===== src/rtl/bcd_game_pkg.sv =====
// Shared types, field widths and BCD helpers for the BCD math game.
// Holds the round-sequencer state enum, the BCD digit type, the widths of
// the operand, answer, count and timer fields, and the two-digit BCD
// increment used by the round and score counters.
package bcd_game_pkg;

  typedef logic [3:0] bcd_digit_t;

  localparam int OPERAND_W = 16;  // 4 BCD digits
  localparam int ANSWER_W  = 20;  // 5 BCD digits
  localparam int COUNT_W   = 8;   // 2 BCD digits
  localparam int TIMER_W   = 32;  // holds any TIMEOUT_CYC up to 2^32

  typedef enum logic [2:0] {
    S_IDLE    = 3'd0,
    S_FETCH_A = 3'd1,
    S_CAP_A   = 3'd2,
    S_FETCH_B = 3'd3,
    S_CAP_B   = 3'd4,
    S_PLAY    = 3'd5,
    S_JUDGE   = 3'd6,
    S_DONE    = 3'd7
  } state_t;

  // Two-digit BCD increment; the low digit wraps 9->0 and carries upward.
  function automatic logic [COUNT_W-1:0] bcd_inc2(input logic [COUNT_W-1:0] v);
    bcd_digit_t lo;
    bcd_digit_t hi;
    lo = v[3:0];
    hi = v[7:4];
    if (lo == 4'd9) begin
      lo = 4'd0;
      if (hi == 4'd9) begin
        hi = 4'd0;
      end else begin
        hi = hi + 4'd1;
      end
    end else begin
      lo = lo + 4'd1;
    end
    return {hi, lo};
  endfunction

  // Converts a small integer (0..99) to two BCD digits; used for parameters.
  function automatic logic [COUNT_W-1:0] to_bcd2(input int n);
    return {4'(n / 10), 4'(n % 10)};
  endfunction

endpackage


===== src/rtl/bcd_add4.sv =====
// Combinational 4-digit BCD adder.
// Ports:
//   a, b : 16-bit BCD operands {D1000,D100,D10,D1}
//   sum  : 20-bit BCD result; the top digit is the decimal carry-out (0 or 1)
// Each digit is added in binary and corrected by +6 when it exceeds 9.
module bcd_add4
  import bcd_game_pkg::*;
(
  input  logic [OPERAND_W-1:0] a,
  input  logic [OPERAND_W-1:0] b,
  output logic [ANSWER_W-1:0]  sum
);

  // Ripple the decimal carry through the four digit positions.
  always_comb begin
    logic [4:0] digit_sum;
    logic       carry;
    digit_sum = 5'd0;
    carry     = 1'b0;
    sum       = {ANSWER_W{1'b0}};
    for (int i = 0; i < 4; i++) begin
      digit_sum = {1'b0, a[i*4 +: 4]} + {1'b0, b[i*4 +: 4]} + {4'd0, carry};
      // Max raw digit is 9+9+1 = 19; +6 keeps the low nibble in 0..9.
      if (digit_sum > 5'd9) begin
        digit_sum = digit_sum + 5'd6;
        carry     = 1'b1;
      end else begin
        carry     = 1'b0;
      end
      sum[i*4 +: 4] = digit_sum[3:0];
    end
    sum[19:16] = {3'd0, carry};
  end

endmodule


===== src/rtl/bcd_round_sequencer.sv =====
// Round controller for the BCD math game.
// Draws two 4-digit BCD operands from the RNG per round, runs a per-round
// countdown, judges the player's 5-digit BCD answer and keeps round/score
// counts over a game of ROUNDS rounds.
// Ports:
//   clk, rst        : clock (rising edge) and asynchronous active-high reset
//   start, abort    : begin a game (IDLE/DONE only) / return to IDLE at once
//   rng_d           : RNG digits, valid the cycle after fetch_num
//   submit, answer  : answer strobe (PLAY only) and 5-digit BCD answer
//   fetch_num       : RNG capture strobe
//   op_a, op_b      : current BCD operands
//   round_bcd       : current round, 2-digit BCD
//   score_bcd       : correct answers, 2-digit BCD
//   busy/play/done  : state flags
//   correct/wrong/timeout : one-cycle verdict pulses in JUDGE
module bcd_round_sequencer
  import bcd_game_pkg::*;
#(
  parameter int ROUNDS      = 10,
  parameter int TIMEOUT_CYC = 50_000_000
) (
  input  logic                 clk,
  input  logic                 rst,
  input  logic                 start,
  input  logic                 abort,
  input  logic [OPERAND_W-1:0] rng_d,
  input  logic                 submit,
  input  logic [ANSWER_W-1:0]  answer,
  output logic                 fetch_num,
  output logic [OPERAND_W-1:0] op_a,
  output logic [OPERAND_W-1:0] op_b,
  output logic [COUNT_W-1:0]   round_bcd,
  output logic [COUNT_W-1:0]   score_bcd,
  output logic                 busy,
  output logic                 play,
  output logic                 correct,
  output logic                 wrong,
  output logic                 timeout,
  output logic                 done
);

  localparam logic [COUNT_W-1:0] ROUNDS_BCD = to_bcd2(ROUNDS);
  localparam logic [TIMER_W-1:0] TIMER_LOAD = TIMER_W'(TIMEOUT_CYC - 1);

  state_t               state_q, state_d;
  logic [OPERAND_W-1:0] op_a_q, op_a_d;
  logic [OPERAND_W-1:0] op_b_q, op_b_d;
  logic [COUNT_W-1:0]   round_q, round_d;
  logic [COUNT_W-1:0]   score_q, score_d;
  logic [TIMER_W-1:0]   timer_q, timer_d;
  logic                 correct_q, correct_d;
  logic                 wrong_q, wrong_d;
  logic                 timeout_q, timeout_d;

  logic [ANSWER_W-1:0]  exp_sum;
  logic                 answer_match;

  // Expected answer is always derived from the registered operands.
  bcd_add4 u_exp_add (
    .a   (op_a_q),
    .b   (op_b_q),
    .sum (exp_sum)
  );

  assign answer_match = (answer == exp_sum);

  // Next-state, counter, timer and verdict-pulse computation.
  always_comb begin
    state_d   = state_q;
    op_a_d    = op_a_q;
    op_b_d    = op_b_q;
    round_d   = round_q;
    score_d   = score_q;
    timer_d   = timer_q;
    correct_d = 1'b0;
    wrong_d   = 1'b0;
    timeout_d = 1'b0;

    if (abort) begin
      // Abort beats everything; counts are kept for the scoreboard.
      state_d = S_IDLE;
    end else begin
      case (state_q)
        S_IDLE, S_DONE: begin
          if (start) begin
            score_d = {COUNT_W{1'b0}};
            op_a_d  = {OPERAND_W{1'b0}};
            op_b_d  = {OPERAND_W{1'b0}};
            round_d = 8'h01;
            state_d = S_FETCH_A;
          end else begin
            state_d = state_q;
          end
        end
        S_FETCH_A: state_d = S_CAP_A;
        S_CAP_A: begin
          op_a_d  = rng_d;
          state_d = S_FETCH_B;
        end
        S_FETCH_B: state_d = S_CAP_B;
        S_CAP_B: begin
          op_b_d  = rng_d;
          timer_d = TIMER_LOAD;
          state_d = S_PLAY;
        end
        S_PLAY: begin
          // A submit on the last timer cycle still counts as an answer.
          if (submit) begin
            correct_d = answer_match;
            wrong_d   = ~answer_match;
            state_d   = S_JUDGE;
          end else if (timer_q == {TIMER_W{1'b0}}) begin
            timeout_d = 1'b1;
            state_d   = S_JUDGE;
          end else begin
            timer_d = timer_q - {{(TIMER_W-1){1'b0}}, 1'b1};
          end
        end
        S_JUDGE: begin
          if (correct_q) begin
            score_d = bcd_inc2(score_q);
          end else begin
            score_d = score_q;
          end
          if (round_q == ROUNDS_BCD) begin
            state_d = S_DONE;
          end else begin
            round_d = bcd_inc2(round_q);
            state_d = S_FETCH_A;
          end
        end
        default: state_d = S_IDLE;
      endcase
    end
  end

  // State, operand, counter, timer and verdict registers.
  always_ff @(posedge clk or posedge rst) begin
    if (rst) begin
      state_q   <= S_IDLE;
      op_a_q    <= {OPERAND_W{1'b0}};
      op_b_q    <= {OPERAND_W{1'b0}};
      round_q   <= {COUNT_W{1'b0}};
      score_q   <= {COUNT_W{1'b0}};
      timer_q   <= {TIMER_W{1'b0}};
      correct_q <= 1'b0;
      wrong_q   <= 1'b0;
      timeout_q <= 1'b0;
    end else begin
      state_q   <= state_d;
      op_a_q    <= op_a_d;
      op_b_q    <= op_b_d;
      round_q   <= round_d;
      score_q   <= score_d;
      timer_q   <= timer_d;
      correct_q <= correct_d;
      wrong_q   <= wrong_d;
      timeout_q <= timeout_d;
    end
  end

  // Flags are decoded from the state register so reset clears them at once.
  assign fetch_num = (state_q == S_FETCH_A) || (state_q == S_FETCH_B);
  assign busy      = (state_q != S_IDLE) && (state_q != S_DONE);
  assign play      = (state_q == S_PLAY);
  assign done      = (state_q == S_DONE);
  assign op_a      = op_a_q;
  assign op_b      = op_b_q;
  assign round_bcd = round_q;
  assign score_bcd = score_q;
  assign correct   = correct_q;
  assign wrong     = wrong_q;
  assign timeout   = timeout_q;

endmodule


===== config.mk =====
export PLATFORM = ihp-sg13g2
export DESIGN_NAME = bcd_round_sequencer
export DESIGN_NICKNAME = d
export VERILOG_FILES = /design/src/rtl/bcd_game_pkg.sv /design/src/rtl/bcd_add4.sv /design/src/rtl/bcd_round_sequencer.sv
export SDC_FILE = /design/constraint.sdc
export NUM_CORES = 1
export LEC_CHECK = 0
export BUFFER_PORTS_ARGS = -buffer_cell sg13g2_buf_2
export CELL_PAD_IN_SITES_DETAIL_PLACEMENT = 0
export CELL_PAD_IN_SITES_GLOBAL_PLACEMENT = 1
export CORE_ASPECT_RATIO = 0.75
export CORE_MARGIN = 20
export CORE_UTILIZATION = 46
export DETAILED_ROUTE_END_ITERATION = 7
export MAX_ROUTING_LAYER = Metal4
export PLACE_DENSITY_LB_ADDON = 0.15
export SLEW_MARGIN = 0
export SYNTH_ARGS = -nofsm -noshare
export SYNTH_HDL_FRONTEND = slang
export SYNTH_SLANG_ARGS = --single-unit

===== constraint.sdc =====
create_clock -name clk -period 3.45 [get_ports clk]
set_input_delay 0.5175 -clock clk [delete_from_list [all_inputs] [get_ports clk]]
set_output_delay 0.5175 -clock clk [all_outputs]
set_load 0.01 [all_outputs]

[Word-level counts from Yosys, hierarchy flattened]
Cells that the tools add are included.
Word-level totals
  bits in registers: 86
  bits of input ports: 41
  output and inout bits: 55
  word-level logic and storage cells: 116
Cells by class
  add/sub/neg operators: 16
  $lt $le $gt $ge: 4
  equal/unequal tests: 23
  mux-type cells: 42
  bitwise logic cells: 2
  reduce and logical (&&, ||, !) cells: 18
Operators with widths (number)
  $mux 32: 2
  $pmux 16 s2: 2
  $pmux 32 s2: 1
  $mux 4: 10
  $logic_not 32->1: 1
  $mux 8: 4
  $pmux 8 s2: 2
  $sub 32x1->32 const B: 1
  $pmux 3 s7: 1
  $add 4x4->5: 4
  $eq 20x17->1: 1
  $gt 5x4->1 const B: 4
  $add 4x1->4 const B: 4
  $add 4x3->4 const B: 4
  $eq 4x4->1 const B: 4
  $mux 16: 1
  $add 5x1->5: 3
  $mux 3: 5
  $mux 1: 14
  $ne 2x2->1 const B: 7
  $eq 3x3->1 const B: 4
  $reduce_and 4->1: 3
  $reduce_and 5->1: 2
  $eq 8x5->1 const B: 1
  other kinds (13): 20

[Depth between registers and ports, before layout]
Gate-level depths: netlist of the first run.
  word-level depth: 17
  gate-level depth with buffers: 24
  gate-level depth less buffers: 16

[Hierarchy]
A second synthesis of the first run with hierarchy kept.
Unflattened totals
  cell total of the unflattened synthesis: 854
  area, all modules: 11715.2 um^2
By module, submodules not included
  bcd_round_sequencer: times used 1, cells an instance 582, area an instance 8999.2 um^2, seq. area each 4213.0 um^2
  bcd_add4: times used 1, cells an instance 272, area an instance 2716.0 um^2, seq. area each 0.0 um^2

[Worst setup path after synthesis of the first run]
Ideal clock, no wire load.
  path type: flip-flop to flip-flop
  start: reg op_b_q[1], in the netlist op_b[1]
  end: reg correct_q, in the netlist correct
  arrival time: 2.837 ns
  setup slack: 0.493 ns
  cell stages (with the launch flop): 21
  cell sequence: dfrbpq_1 xor2_1 nand2b_1 a21o_1 a21o_1 buf_2 nand4_1 nand4_1 buf_1 or4_1 buf_8 a221oi_1 and4_1 buf_4 a21oi_2 nor3_2 a221oi_1 or4_1 or3_1 a221oi_1 and4_1
Between the ends
  longest elaborated chain between the ends: 16
  elaborated cells between the ends (all ways): 24
  those cells by class: add/sub: 8; order compare: 4; eq/ne: 1; mux: 11
Ends and longest elaborated chain
  start, declared: RTL line bcd_round_sequencer.sv:47  | logic [OPERAND_W-1:0] op_b_q, op_b_d;
  start signal, assigned: RTL line bcd_round_sequencer.sv:142  | op_b_q <= {OPERAND_W{1'b0}};
  start signal, assigned: RTL line bcd_round_sequencer.sv:152  | op_b_q <= op_b_d;
  $add 4x4->5 (*): RTL line bcd_add4.sv:22  | digit_sum = {1'b0, a[i*4 +: 4]} + {1'b0, b[i*4 +: 4]} + {4'd0, carry};
  $gt 5x4->1: RTL line bcd_add4.sv:24  | if (digit_sum > 5'd9) begin
  $mux 1: RTL line bcd_add4.sv:24
  $add 5x1->5: RTL line bcd_add4.sv:22
  $gt 5x4->1: RTL line bcd_add4.sv:24
  $mux 1: RTL line bcd_add4.sv:24
  $add 5x1->5: RTL line bcd_add4.sv:22
  $gt 5x4->1: RTL line bcd_add4.sv:24
  $mux 1: RTL line bcd_add4.sv:24
  $add 5x1->5: RTL line bcd_add4.sv:22
  $add 4x3->4 / $gt 5x4->1 (equally long branches): RTL line bcd_add4.sv:25, bcd_add4.sv:24
  $mux 4 / $mux 1 (equally long branches): RTL line bcd_add4.sv:24
  $eq 20x17->1 (*): RTL line bcd_round_sequencer.sv:65  | assign answer_match = (answer == exp_sum);
  $mux 1 (*): RTL line bcd_round_sequencer.sv:108  | if (submit) begin
  $mux 1 (*): RTL line bcd_round_sequencer.sv:83  | case (state_q)
  $mux 1 (*): RTL line bcd_round_sequencer.sv:79  | if (abort) begin
  named net correct_d: RTL line bcd_round_sequencer.sv:51  | logic correct_q, correct_d;
  end signal, assigned: RTL line bcd_round_sequencer.sv:156  | correct_q <= correct_d;
  end, declared: RTL line bcd_round_sequencer.sv:51
Mark *: on every way through the listed nets, which the timed path passes. The rest lies on a longest branch.
A chain may end at the register's enable or synchronous reset.

[Worst setup path after layout of the first run]
  start: reg op_a_q[1], in the netlist op_a[1]
  end: reg correct_q, in the netlist correct
Between the ends
  longest elaborated chain between the ends: 16
  elaborated cells between the ends (all ways): 24
  those cells by class: add/sub: 8; order compare: 4; eq/ne: 1; mux: 11
Ends and longest elaborated chain
  start, declared: RTL line bcd_round_sequencer.sv:46  | logic [OPERAND_W-1:0] op_a_q, op_a_d;
  start signal, assigned: RTL line bcd_round_sequencer.sv:141  | op_a_q <= {OPERAND_W{1'b0}};
  start signal, assigned: RTL line bcd_round_sequencer.sv:151  | op_a_q <= op_a_d;
  $add 4x4->5 (*): RTL line bcd_add4.sv:22
  $gt 5x4->1: RTL line bcd_add4.sv:24
  $mux 1: RTL line bcd_add4.sv:24
  $add 5x1->5: RTL line bcd_add4.sv:22
  $gt 5x4->1: RTL line bcd_add4.sv:24
  $mux 1: RTL line bcd_add4.sv:24
  $add 5x1->5: RTL line bcd_add4.sv:22
  $gt 5x4->1: RTL line bcd_add4.sv:24
  $mux 1: RTL line bcd_add4.sv:24
  $add 5x1->5: RTL line bcd_add4.sv:22
  $add 4x3->4 / $gt 5x4->1 (equally long branches): RTL line bcd_add4.sv:25, bcd_add4.sv:24
  $mux 4 / $mux 1 (equally long branches): RTL line bcd_add4.sv:24
  $eq 20x17->1 (*): RTL line bcd_round_sequencer.sv:65
  $mux 1 (*): RTL line bcd_round_sequencer.sv:108
  $mux 1 (*): RTL line bcd_round_sequencer.sv:83
  $mux 1 (*): RTL line bcd_round_sequencer.sv:79
  named net correct_d: RTL line bcd_round_sequencer.sv:51
Marks and branches as above.

==> results of run 1 <==
==> worst paths after layout <==
| path | start | endpoint | slack [ps] | cells past startpoint |
|---|---|---|---|---|
| max | op_a[1] | correct | 130 | 18 |
| min | timer_q[21] | timer_q[21] | 290 | 1 |
| max reg2reg | op_a[1] | correct | 130 | 18 |
| min reg2reg | timer_q[21] | timer_q[21] | 290 | 1 |
| max in group asynchronous | rst | timer_q[14] | 2130 | 5 |
| min in group asynchronous | rst | op_b[3] | 610 | 2 |
==> flip-flops by register name, summed over array words and instances (netlist names) <==
| name | count |
|---|---|
| correct | 1 |
| op_a | 16 |
| op_b | 16 |
| round_bcd | 8 |
| score_bcd | 8 |
| state_q | 3 |
| timeout | 1 |
| timer_q | 32 |
| wrong | 1 |
==> per-stage QoR <==
step | utilization, % | setup slack (ps) | cell area (um2)
3_5_place_dp | 50.3 | 58.5 | 12100
2_1_floorplan | - | 493 | 11500
3_3_place_gp | 50.3 | 208 | 12100
4_1_cts | 53.7 | 38.5 | 12900
5_1_grt | 54.0 | -82.4 | 13000
6_report | 54.0 | 128 | 13000
==> repair_timing <==
action,CTS,global route
setup buffers,0,10
endpoints found under the setup margin,0,12
hold endpoints to repair,0,0
gates resized for setup,0,5
==> per-layer routing <==
layer	global-route usage (%)	wire length, um	share of wire (%)	up-vias
Metal5	-	0	0	-
Metal4	0.0448	480	1.9	0
Metal3	15.0	12500	49	111
Metal2	19.2	12500	49	2919
Metal1	-	-	-	3259
==> final cells by class <==
cell class                      count  share of cell area [%]
Inverter                           69                    2.88
Multi-Input combinational cell    632                    48.2
Timing Repair Buffer              162                    10.5
Clock inverter                     10                   0.417
Clock buffer                       17                    5.75
Sequential cell                    86                    32.3
==> power by group <==
| part | switching (uW) | internal, uW |
|---|---|---|
| registers | 154 | 1590 |
| logic | 677 | 426 |
| clock network | 333 | 702 |
==> placed cells by master (no fill, tap or decap), drive strengths merged <==
master and count:
a22oi 39, nand2 72, nand2b 14, buf 179
and3 8, dfrbpq 86, nand3b 6, and2 17
nor2 75, xor2 14, xnor2 25, nor3 31
nor2b 10, or2 10, nand4 9, a21o 26
a221oi 12, or4 8, or3 7, nor4 15
a21oi 50, and4 3, nand3 32, inv 79
o21ai 140, mux2 9
==> cell families (layout without fill, tap and decap cells) <==
family / Yosys count / count (layout) / synth area share (%)
buffers and inverters: 144 / 258 / 8.85
DFF: 86 / 86 / 36.6
muxes: 9 / 9 / 1.42
xor gates and xnor gates: 39 / 39 / 4.92
AOI/OAI and AO/OA: 267 / 267 / 23.3
and+or+nand+nor: 317 / 317 / 24.9
==> results.yml, run 1 <==
status:
  status: "finished with violations"
  violations: "fanout limit"
synth:
  yosysTopAreaCellShare_pct: 36.6
  syn_nets: 903
  synth_cell_types: 35
  ys_top_cells_by_area: "dfrbpq_1 37%, o21ai_1 11%, nor2_1 4.5%"
  ys_warn_count: 1
  yosysMostFrequentCell: "o21ai_1"
  yosysTopAreaCell: "dfrbpq_1"
  synth_area_per_cell_um2: 13.3
  synth_ff_type: "dfrbpq_1"
  synth_area_um2: 11500
  syn_inst: 862
  ys_ff_latch: 86
  ys_seq_area_share_pct: 36.6
  synthTopCellsByCount: "140 x o21ai_1, 86 x dfrbpq_1, 72 x nor2_1"
floorplanning:
  initial_core_util_pct: 47.7
  die_h_um: 177
  die_w_um: 223
  coreArea_um2: 24100
  die_area_um2: 39400
  io_pins: 96
  tap_cells: 0
  fp-row-count: 35
clock_network:
  clk_path_buf_depth: 2
  htree_levels: 4
  clock-sinks: 86
  cts_tree: "built"
  cts-buffers-inserted: 17
  cts-root-buf: "buf_8"
  clk_latency_ps: 290
  ctsHoldBuffers: 0
  clk_pin_slew_ps: 30
sta:
  tns_ps: 0
  worst_pin_slew_ps: 397
  skew_ps: 5.53
  setup_viol: 0
  finalMaxSlewViolations: 0
  drv_fanout: 1
  grt_setup_unrepaired: "yes"
  whs_ps: 286
  slew_headroom_pct: 84.2
  hold_violations: 0
  max_freq_ghz: 0.301
  period_share_pct: 96.3
  period_needed_ps: 3320
placed_design:
  globalplace.congestion: 0.653
  dpl.cell_count: 939
  numPortBuffers: 95
  dpl.hpwl_um: 20000
routing:
  finalWirelength_um: 25400
  first_pass_iters: 6
  drt_iter0_markers: 353
  wl_per_cell_um: 26.1
  drcViolationCount: 0
  avgViaCountPerCell: 6.44
  antenna_left: 0
  dr_total_vias: 6289
hold_path:
  hold_path.class: "reg2reg"
critical_path:
  crit_top_cell: "a221oi_1"
  critPathArrivalTime_ps: 3500
  crit_buf_inv: 2
  critPathKind: "reg2reg"
  slowest_stage: "or4_1"
  max_stage_delay_ps: 340
  cp-end-kind: "flop"
  critPathTopFamily: "simple AND/OR/NAND/NOR gates"
  cp_data_required_time_ps: 3630
  path_max_fanout: 7
  path_cells: "a22oi_1, o21ai_1, buf_2, buf_1, a21oi_2, o21ai_1, and2_1, a221oi_1, or4_1, a221oi_1, and4_2, a21oi_2, nor3_2, xnor2_1, a221oi_1, a22oi_1, nor4_2, and4_1"
  crit_path_start_kind: "flop"
finish:
  fin_cells: 976
  drive_above_1_share_pct: 14.3
  area_growth_pct: 13.3
  nets: 1009
  regArea_um2: 4210
  n_antenna_cell: 0
  fill_cells: 1407
  multiInputGateArea_um2: 6280
power:
  peakVddDrop_uv: 5320
  power_density_nw_per_um2: 298
  power_uw: 3890
  power_leakage_uw: 0.757
global_route:
  grt_antenna_before_repair: 0
  gr-total-overflow: 0
  grt_pass1_wl_um: 39900
  grt_max_degree: 17
  grt_use_total_pct: 11.7
  grt_pass1_vias: 6376
job:
  cap_viol_max_count: 0
(Power assumes the default switching activity.)
==> run 2, diff against run 1 <==
--- a/config.mk
+++ b/config.mk
@@ -11,7 +11,9 @@
 export CORE_ASPECT_RATIO = 0.75
 export CORE_MARGIN = 20
 export CORE_UTILIZATION = 46
+export CTS_CLUSTER_SIZE = 5
 export DETAILED_ROUTE_END_ITERATION = 7
+export GPL_TIMING_DRIVEN = 0
 export MAX_ROUTING_LAYER = Metal4
 export PLACE_DENSITY_LB_ADDON = 0.15
 export SLEW_MARGIN = 0
==> results.yml, run 2 (synthesized netlist as in run 1, its figures left out) <==
sta:
  tns_ps: 0
  max_freq_ghz: 0.302
  setup_viol: 0
  drv_fanout: 1
  skew_ps: 4.55
  period_share_pct: 96.0
  slew_headroom_pct: 71.4
  worst_pin_slew_ps: 717
  whs_ps: 292
  finalMaxSlewViolations: 0
  hold_violations: 0
  period_needed_ps: 3310
placed_design:
  dpl.hpwl_um: 21600
  numPortBuffers: 93
  globalplace.congestion: 0.646
  dpl.cell_count: 996
routing:
  drcViolationCount: 0
  drt_iter0_markers: 425
  antenna_left: 0
  avgViaCountPerCell: 6.38
  first_pass_iters: 4
  finalWirelength_um: 27900
  dr_total_vias: 6611
  wl_per_cell_um: 26.9
clock_network:
  cts_tree: "built"
  htree_levels: 4
  clock-sinks: 86
  cts-buffers-inserted: 17
  cts-root-buf: "buf_8"
  clk_latency_ps: 300
  clk_path_buf_depth: 2
  clk_pin_slew_ps: 30
  ctsHoldBuffers: 0
finish:
  largest_reg_flops: 32
  area_growth_pct: 18.1
  post-route-util_pct: 56.3
  n_antenna_cell: 0
  layout_common_cells: "140 x o21ai_1, 118 x buf_2, 97 x buf_1"
  drive_above_1_share_pct: 16.1
  final_common_cell: "o21ai_1"
  fill_cells: 1400
  regMostFlops: "timer_q"
  regArea_um2: 4220
  fin_cells: 1036
  multiInputGateArea_um2: 6290
  nets: 1069
critical_path:
  critPathKind: "reg2reg"
  path_max_fanout: 8
  crit_path_start_kind: "flop"
  critPathArrivalTime_ps: 3490
  rrSetupSlack_ps: 140
  cp_data_required_time_ps: 3630
  cp-end-kind: "flop"
floorplanning:
  initial_core_util_pct: 47.7
  die_area_um2: 39400
  die_w_um: 223
  fp-row-count: 35
  io_pins: 96
  coreArea_um2: 24100
  die_h_um: 177
  tap_cells: 0
power:
  peakVddDrop_uv: 6140
  power_density_nw_per_um2: 294
  power_leakage_uw: 0.728
hold_path:
  hold_path.class: "reg2reg"
job:
  cap_viol_max_count: 0
global_route:
  grt_pass1_vias: 6591
  grt.busiest_layer: "Metal2"
  grt_antenna_before_repair: 0
  grt_pass1_wl_um: 43200
  use_metal4_pct: 0.123
  grt_use_metal2_pct: 21.6
  gr-total-overflow: 0
  use_metal3_pct: 16.1
  grt_max_degree: 17
  grt_use_total_pct: 12.9
status:
  status: "finished with violations"
  violations: "fanout limit"
[run 2: changes by cell type in the layout (fill, tap and decap cells not counted), moves of 2 or more]
cell and change:
buf_8 +2, dfrbpq_1 -4, buf_4 +5, buf_1 +39
buf_2 +14, dfrbpq_2 +4
[run 2: path summary, 6_finish.rpt]
path	start	to	cells past startpoint
max reg2reg	op_b[2]	correct	22
max	op_b[2]	correct	22
max in group asynchronous	rst	round_bcd[0]	6
min	timer_q[17]	timer_q[17]	1
min reg2reg	timer_q[17]	timer_q[17]	1
min in group asynchronous	rst	score_bcd[6]	3
[run 2: timing repair]
action,in CTS,in global routing
setup buffers,0,13
resized for setup,0,14
setup endpoints to repair,0,26
[run 2: critical path: stages (launching register included)]
cell and delay, ps:
dfrbpq_1 200, buf_8 90, xnor2_1 120, a21oi_2 70, a21o_1 170, a21o_1 140, buf_2 100, nand4_1 60
nand4_1 130, buf_2 120, or4_1 230, buf_8 90, a221oi_1 180, buf_4 150, buf_2 120, o21ai_1 90
a21oi_2 140, nor3_2 120, and3_1 120, or4_1 230, or3_1 140, a221oi_1 180, and4_1 190
[run 2: per-stage QoR]
stage          setup slack (ps)  instance area (um2)  power [uW]
2_1_floorplan               493                11500        2550
3_3_place_gp                153                12400        2860
3_5_place_dp               31.1                12600        2910
4_1_cts                    4.06                13500        3970
5_1_grt                   -56.5                13600        4190
6_report                    137                13600        4000
[run 2: metal layers]
metal / wire length, um / share of wire [%] / up-vias
Metal2: 13900 / 50 / 3041
Metal5: 0 / 0 / -
Metal4: 836 / 3.0 / 0
Metal3: 13200 / 47 / 181
Metal1: - / - / 3389
[run 2: final cells by class]
| type | instances | area share [%] |
|---|---|---|
| Clock buffer | 17 | 5.51 |
| Clock inverter | 10 | 0.401 |
| Inverter | 69 | 2.76 |
| Multi-Input combinational cell | 632 | 46.3 |
| Buffer | 75 | 4.74 |
| Timing Repair Buffer | 147 | 9.20 |
| Sequential cell | 86 | 31.1 |
[run 2: report_power, final]
part / switching [uW] / internal (uW)
clock: 343 / 702
combinational: 779 / 490
sequential: 90.9 / 1590
==> run 3, diff against run 2 <==
--- a/config.mk
+++ b/config.mk
@@ -9,8 +9,7 @@
 export CELL_PAD_IN_SITES_DETAIL_PLACEMENT = 0
 export CELL_PAD_IN_SITES_GLOBAL_PLACEMENT = 1
 export CORE_ASPECT_RATIO = 0.75
-export CORE_MARGIN = 20
-export CORE_UTILIZATION = 46
+export CORE_UTILIZATION = 35
 export CTS_CLUSTER_SIZE = 5
 export DETAILED_ROUTE_END_ITERATION = 7
 export GPL_TIMING_DRIVEN = 0
==> results.yml, run 3 (synthesized netlist as in run 1, its figures left out) <==
finish:
  post-route-util_pct: 42.6
  regMostFlops: "timer_q"
  layout_common_cells: "140 x o21ai_1, 121 x buf_1, 117 x buf_2"
  final_common_cell: "o21ai_1"
  largest_reg_flops: 32
  drive_above_1_share_pct: 16.1
  nets: 1093
  n_antenna_cell: 0
  fin_cells: 1060
  area_growth_pct: 19.9
global_route:
  grt_antenna_before_repair: 0
  grt_max_degree: 17
  grt_use_total_pct: 11.1
  grt_pass1_wl_um: 43600
  grt_pass1_vias: 6748
  gr-total-overflow: 0
sta:
  setup_viol: 0
  finalMaxSlewViolations: 0
  drv_fanout: 1
  hold_violations: 0
  tns_ps: 0
  worst_pin_slew_ps: 661
  skew_ps: 2.89
  slew_headroom_pct: 73.7
  period_share_pct: 94.7
  max_freq_ghz: 0.306
  grt_setup_unrepaired: "yes"
  period_needed_ps: 3270
placed_design:
  numPortBuffers: 93
  dpl.cell_count: 996
  globalplace.congestion: 0.639
  dpl.hpwl_um: 21600
floorplanning:
  io_pins: 96
  die_h_um: 192
  coreArea_um2: 32400
  tap_cells: 0
  initial_core_util_pct: 35.6
  fp-row-count: 41
  die_area_um2: 46900
  die_w_um: 244
routing:
  drcViolationCount: 0
  drt_iter0_markers: 389
  dr_total_vias: 6545
  antenna_left: 0
  avgViaCountPerCell: 6.17
  wl_per_cell_um: 26.6
  finalWirelength_um: 28200
  first_pass_iters: 4
clock_network:
  ctsHoldBuffers: 0
  clk_pin_slew_ps: 30
  cts-root-buf: "buf_8"
  htree_levels: 4
  clk_latency_ps: 300
  clock-sinks: 86
  cts-buffers-inserted: 17
  clk_path_buf_depth: 2
  cts_tree: "built"
critical_path:
  r2r_cells: 22
  critPathArrivalTime_ps: 3450
  cp_data_required_time_ps: 3630
  crit_path_start_kind: "flop"
  critPathKind: "reg2reg"
  cp-end-kind: "flop"
  rrSetupSlack_ps: 180
  path_max_fanout: 8
job:
  cap_viol_max_count: 0
hold_path:
  whs_path_depth: 1
  hold_path.class: "reg2reg"
status:
  status: "finished with violations"
  violations: "fanout limit"
power:
  power_density_nw_per_um2: 293
  power_uw: 4040
  peakVddDrop_uv: 3420
  power_leakage_uw: 1.22
## run 3: cell count changes in the layout (fill, tap and decap cells not counted), sizes merged
cell	delta
buf	+24
## run 3: through the flow
stage | hold WS, ps | instance area (um2) | setup WS [ps]
finish | 285 | 13800 | 182
global route | 302 | 13800 | -57.8
CTS | 290 | 13500 | 3.46
detailed placement | 282 | 12600 | -27.0
global placement | 282 | 12400 | 72.6
floorplan | 258 | 11500 | 493
## run 3: final cells by class
class	instances	area, um2
multi-input cells	632	6310
flip-flops and latches	86	4220
inverters	69	376
clock inverters	10	54.4
clock buffers	17	749
plain buffers	75	644
repair buffers	171	1440
fillers	2091	18600
## run 3: what timing repair did
| action | 4_1_cts | 5_1_grt |
|---|---|---|
| setup buffers | 2 | 35 |
| pin swaps | 2 | 26 |
| endpoints found under the setup margin | 1 | 28 |
| endpoints found under the hold margin | 0 | 0 |
| gates resized for setup | 0 | 21 |
## run 3: final timing paths
kind / endpoint / startpoint
min in group asynchronous: op_b[12] / rst
max in group asynchronous: round_bcd[5] / rst
hold / removal: timer_q[21] / timer_q[21]
setup reg to reg: correct / op_a[7]
hold reg to reg: timer_q[21] / timer_q[21]
setup / recovery: correct / op_a[7]
## run 3: layer usage
metal	part of all wire (%)	GRT usage (%)	routed length, um
Metal5	0	-	0
Metal4	0.99	0	278
Metal2	48	17.1	13400
Metal3	51	15.0	14400
## run 3: power breakdown
part | total [uW] | switching, uW | internal (uW)
combinational | 1290 | 778 | 515
sequential | 1680 | 88.7 | 1600
clock | 1070 | 361 | 703
## run 3: critical path, cell delays in order (launching register included)
cell      delay, ps
dfrbpq_1        180
buf_1           160
xnor2_1         190
inv_1           130
or3_1           120
a221oi_1         50
a221oi_1        160
buf_2           130
a21oi_2          80
or4_1           240
buf_8            90
a221oi_1        190
buf_4           160
buf_8            80
o21ai_1          60
a22oi_1         100
buf_4           120
nand3b_1         70
a221oi_1         70
or4_1           250
or3_1           150
a221oi_1        210
and4_1          180
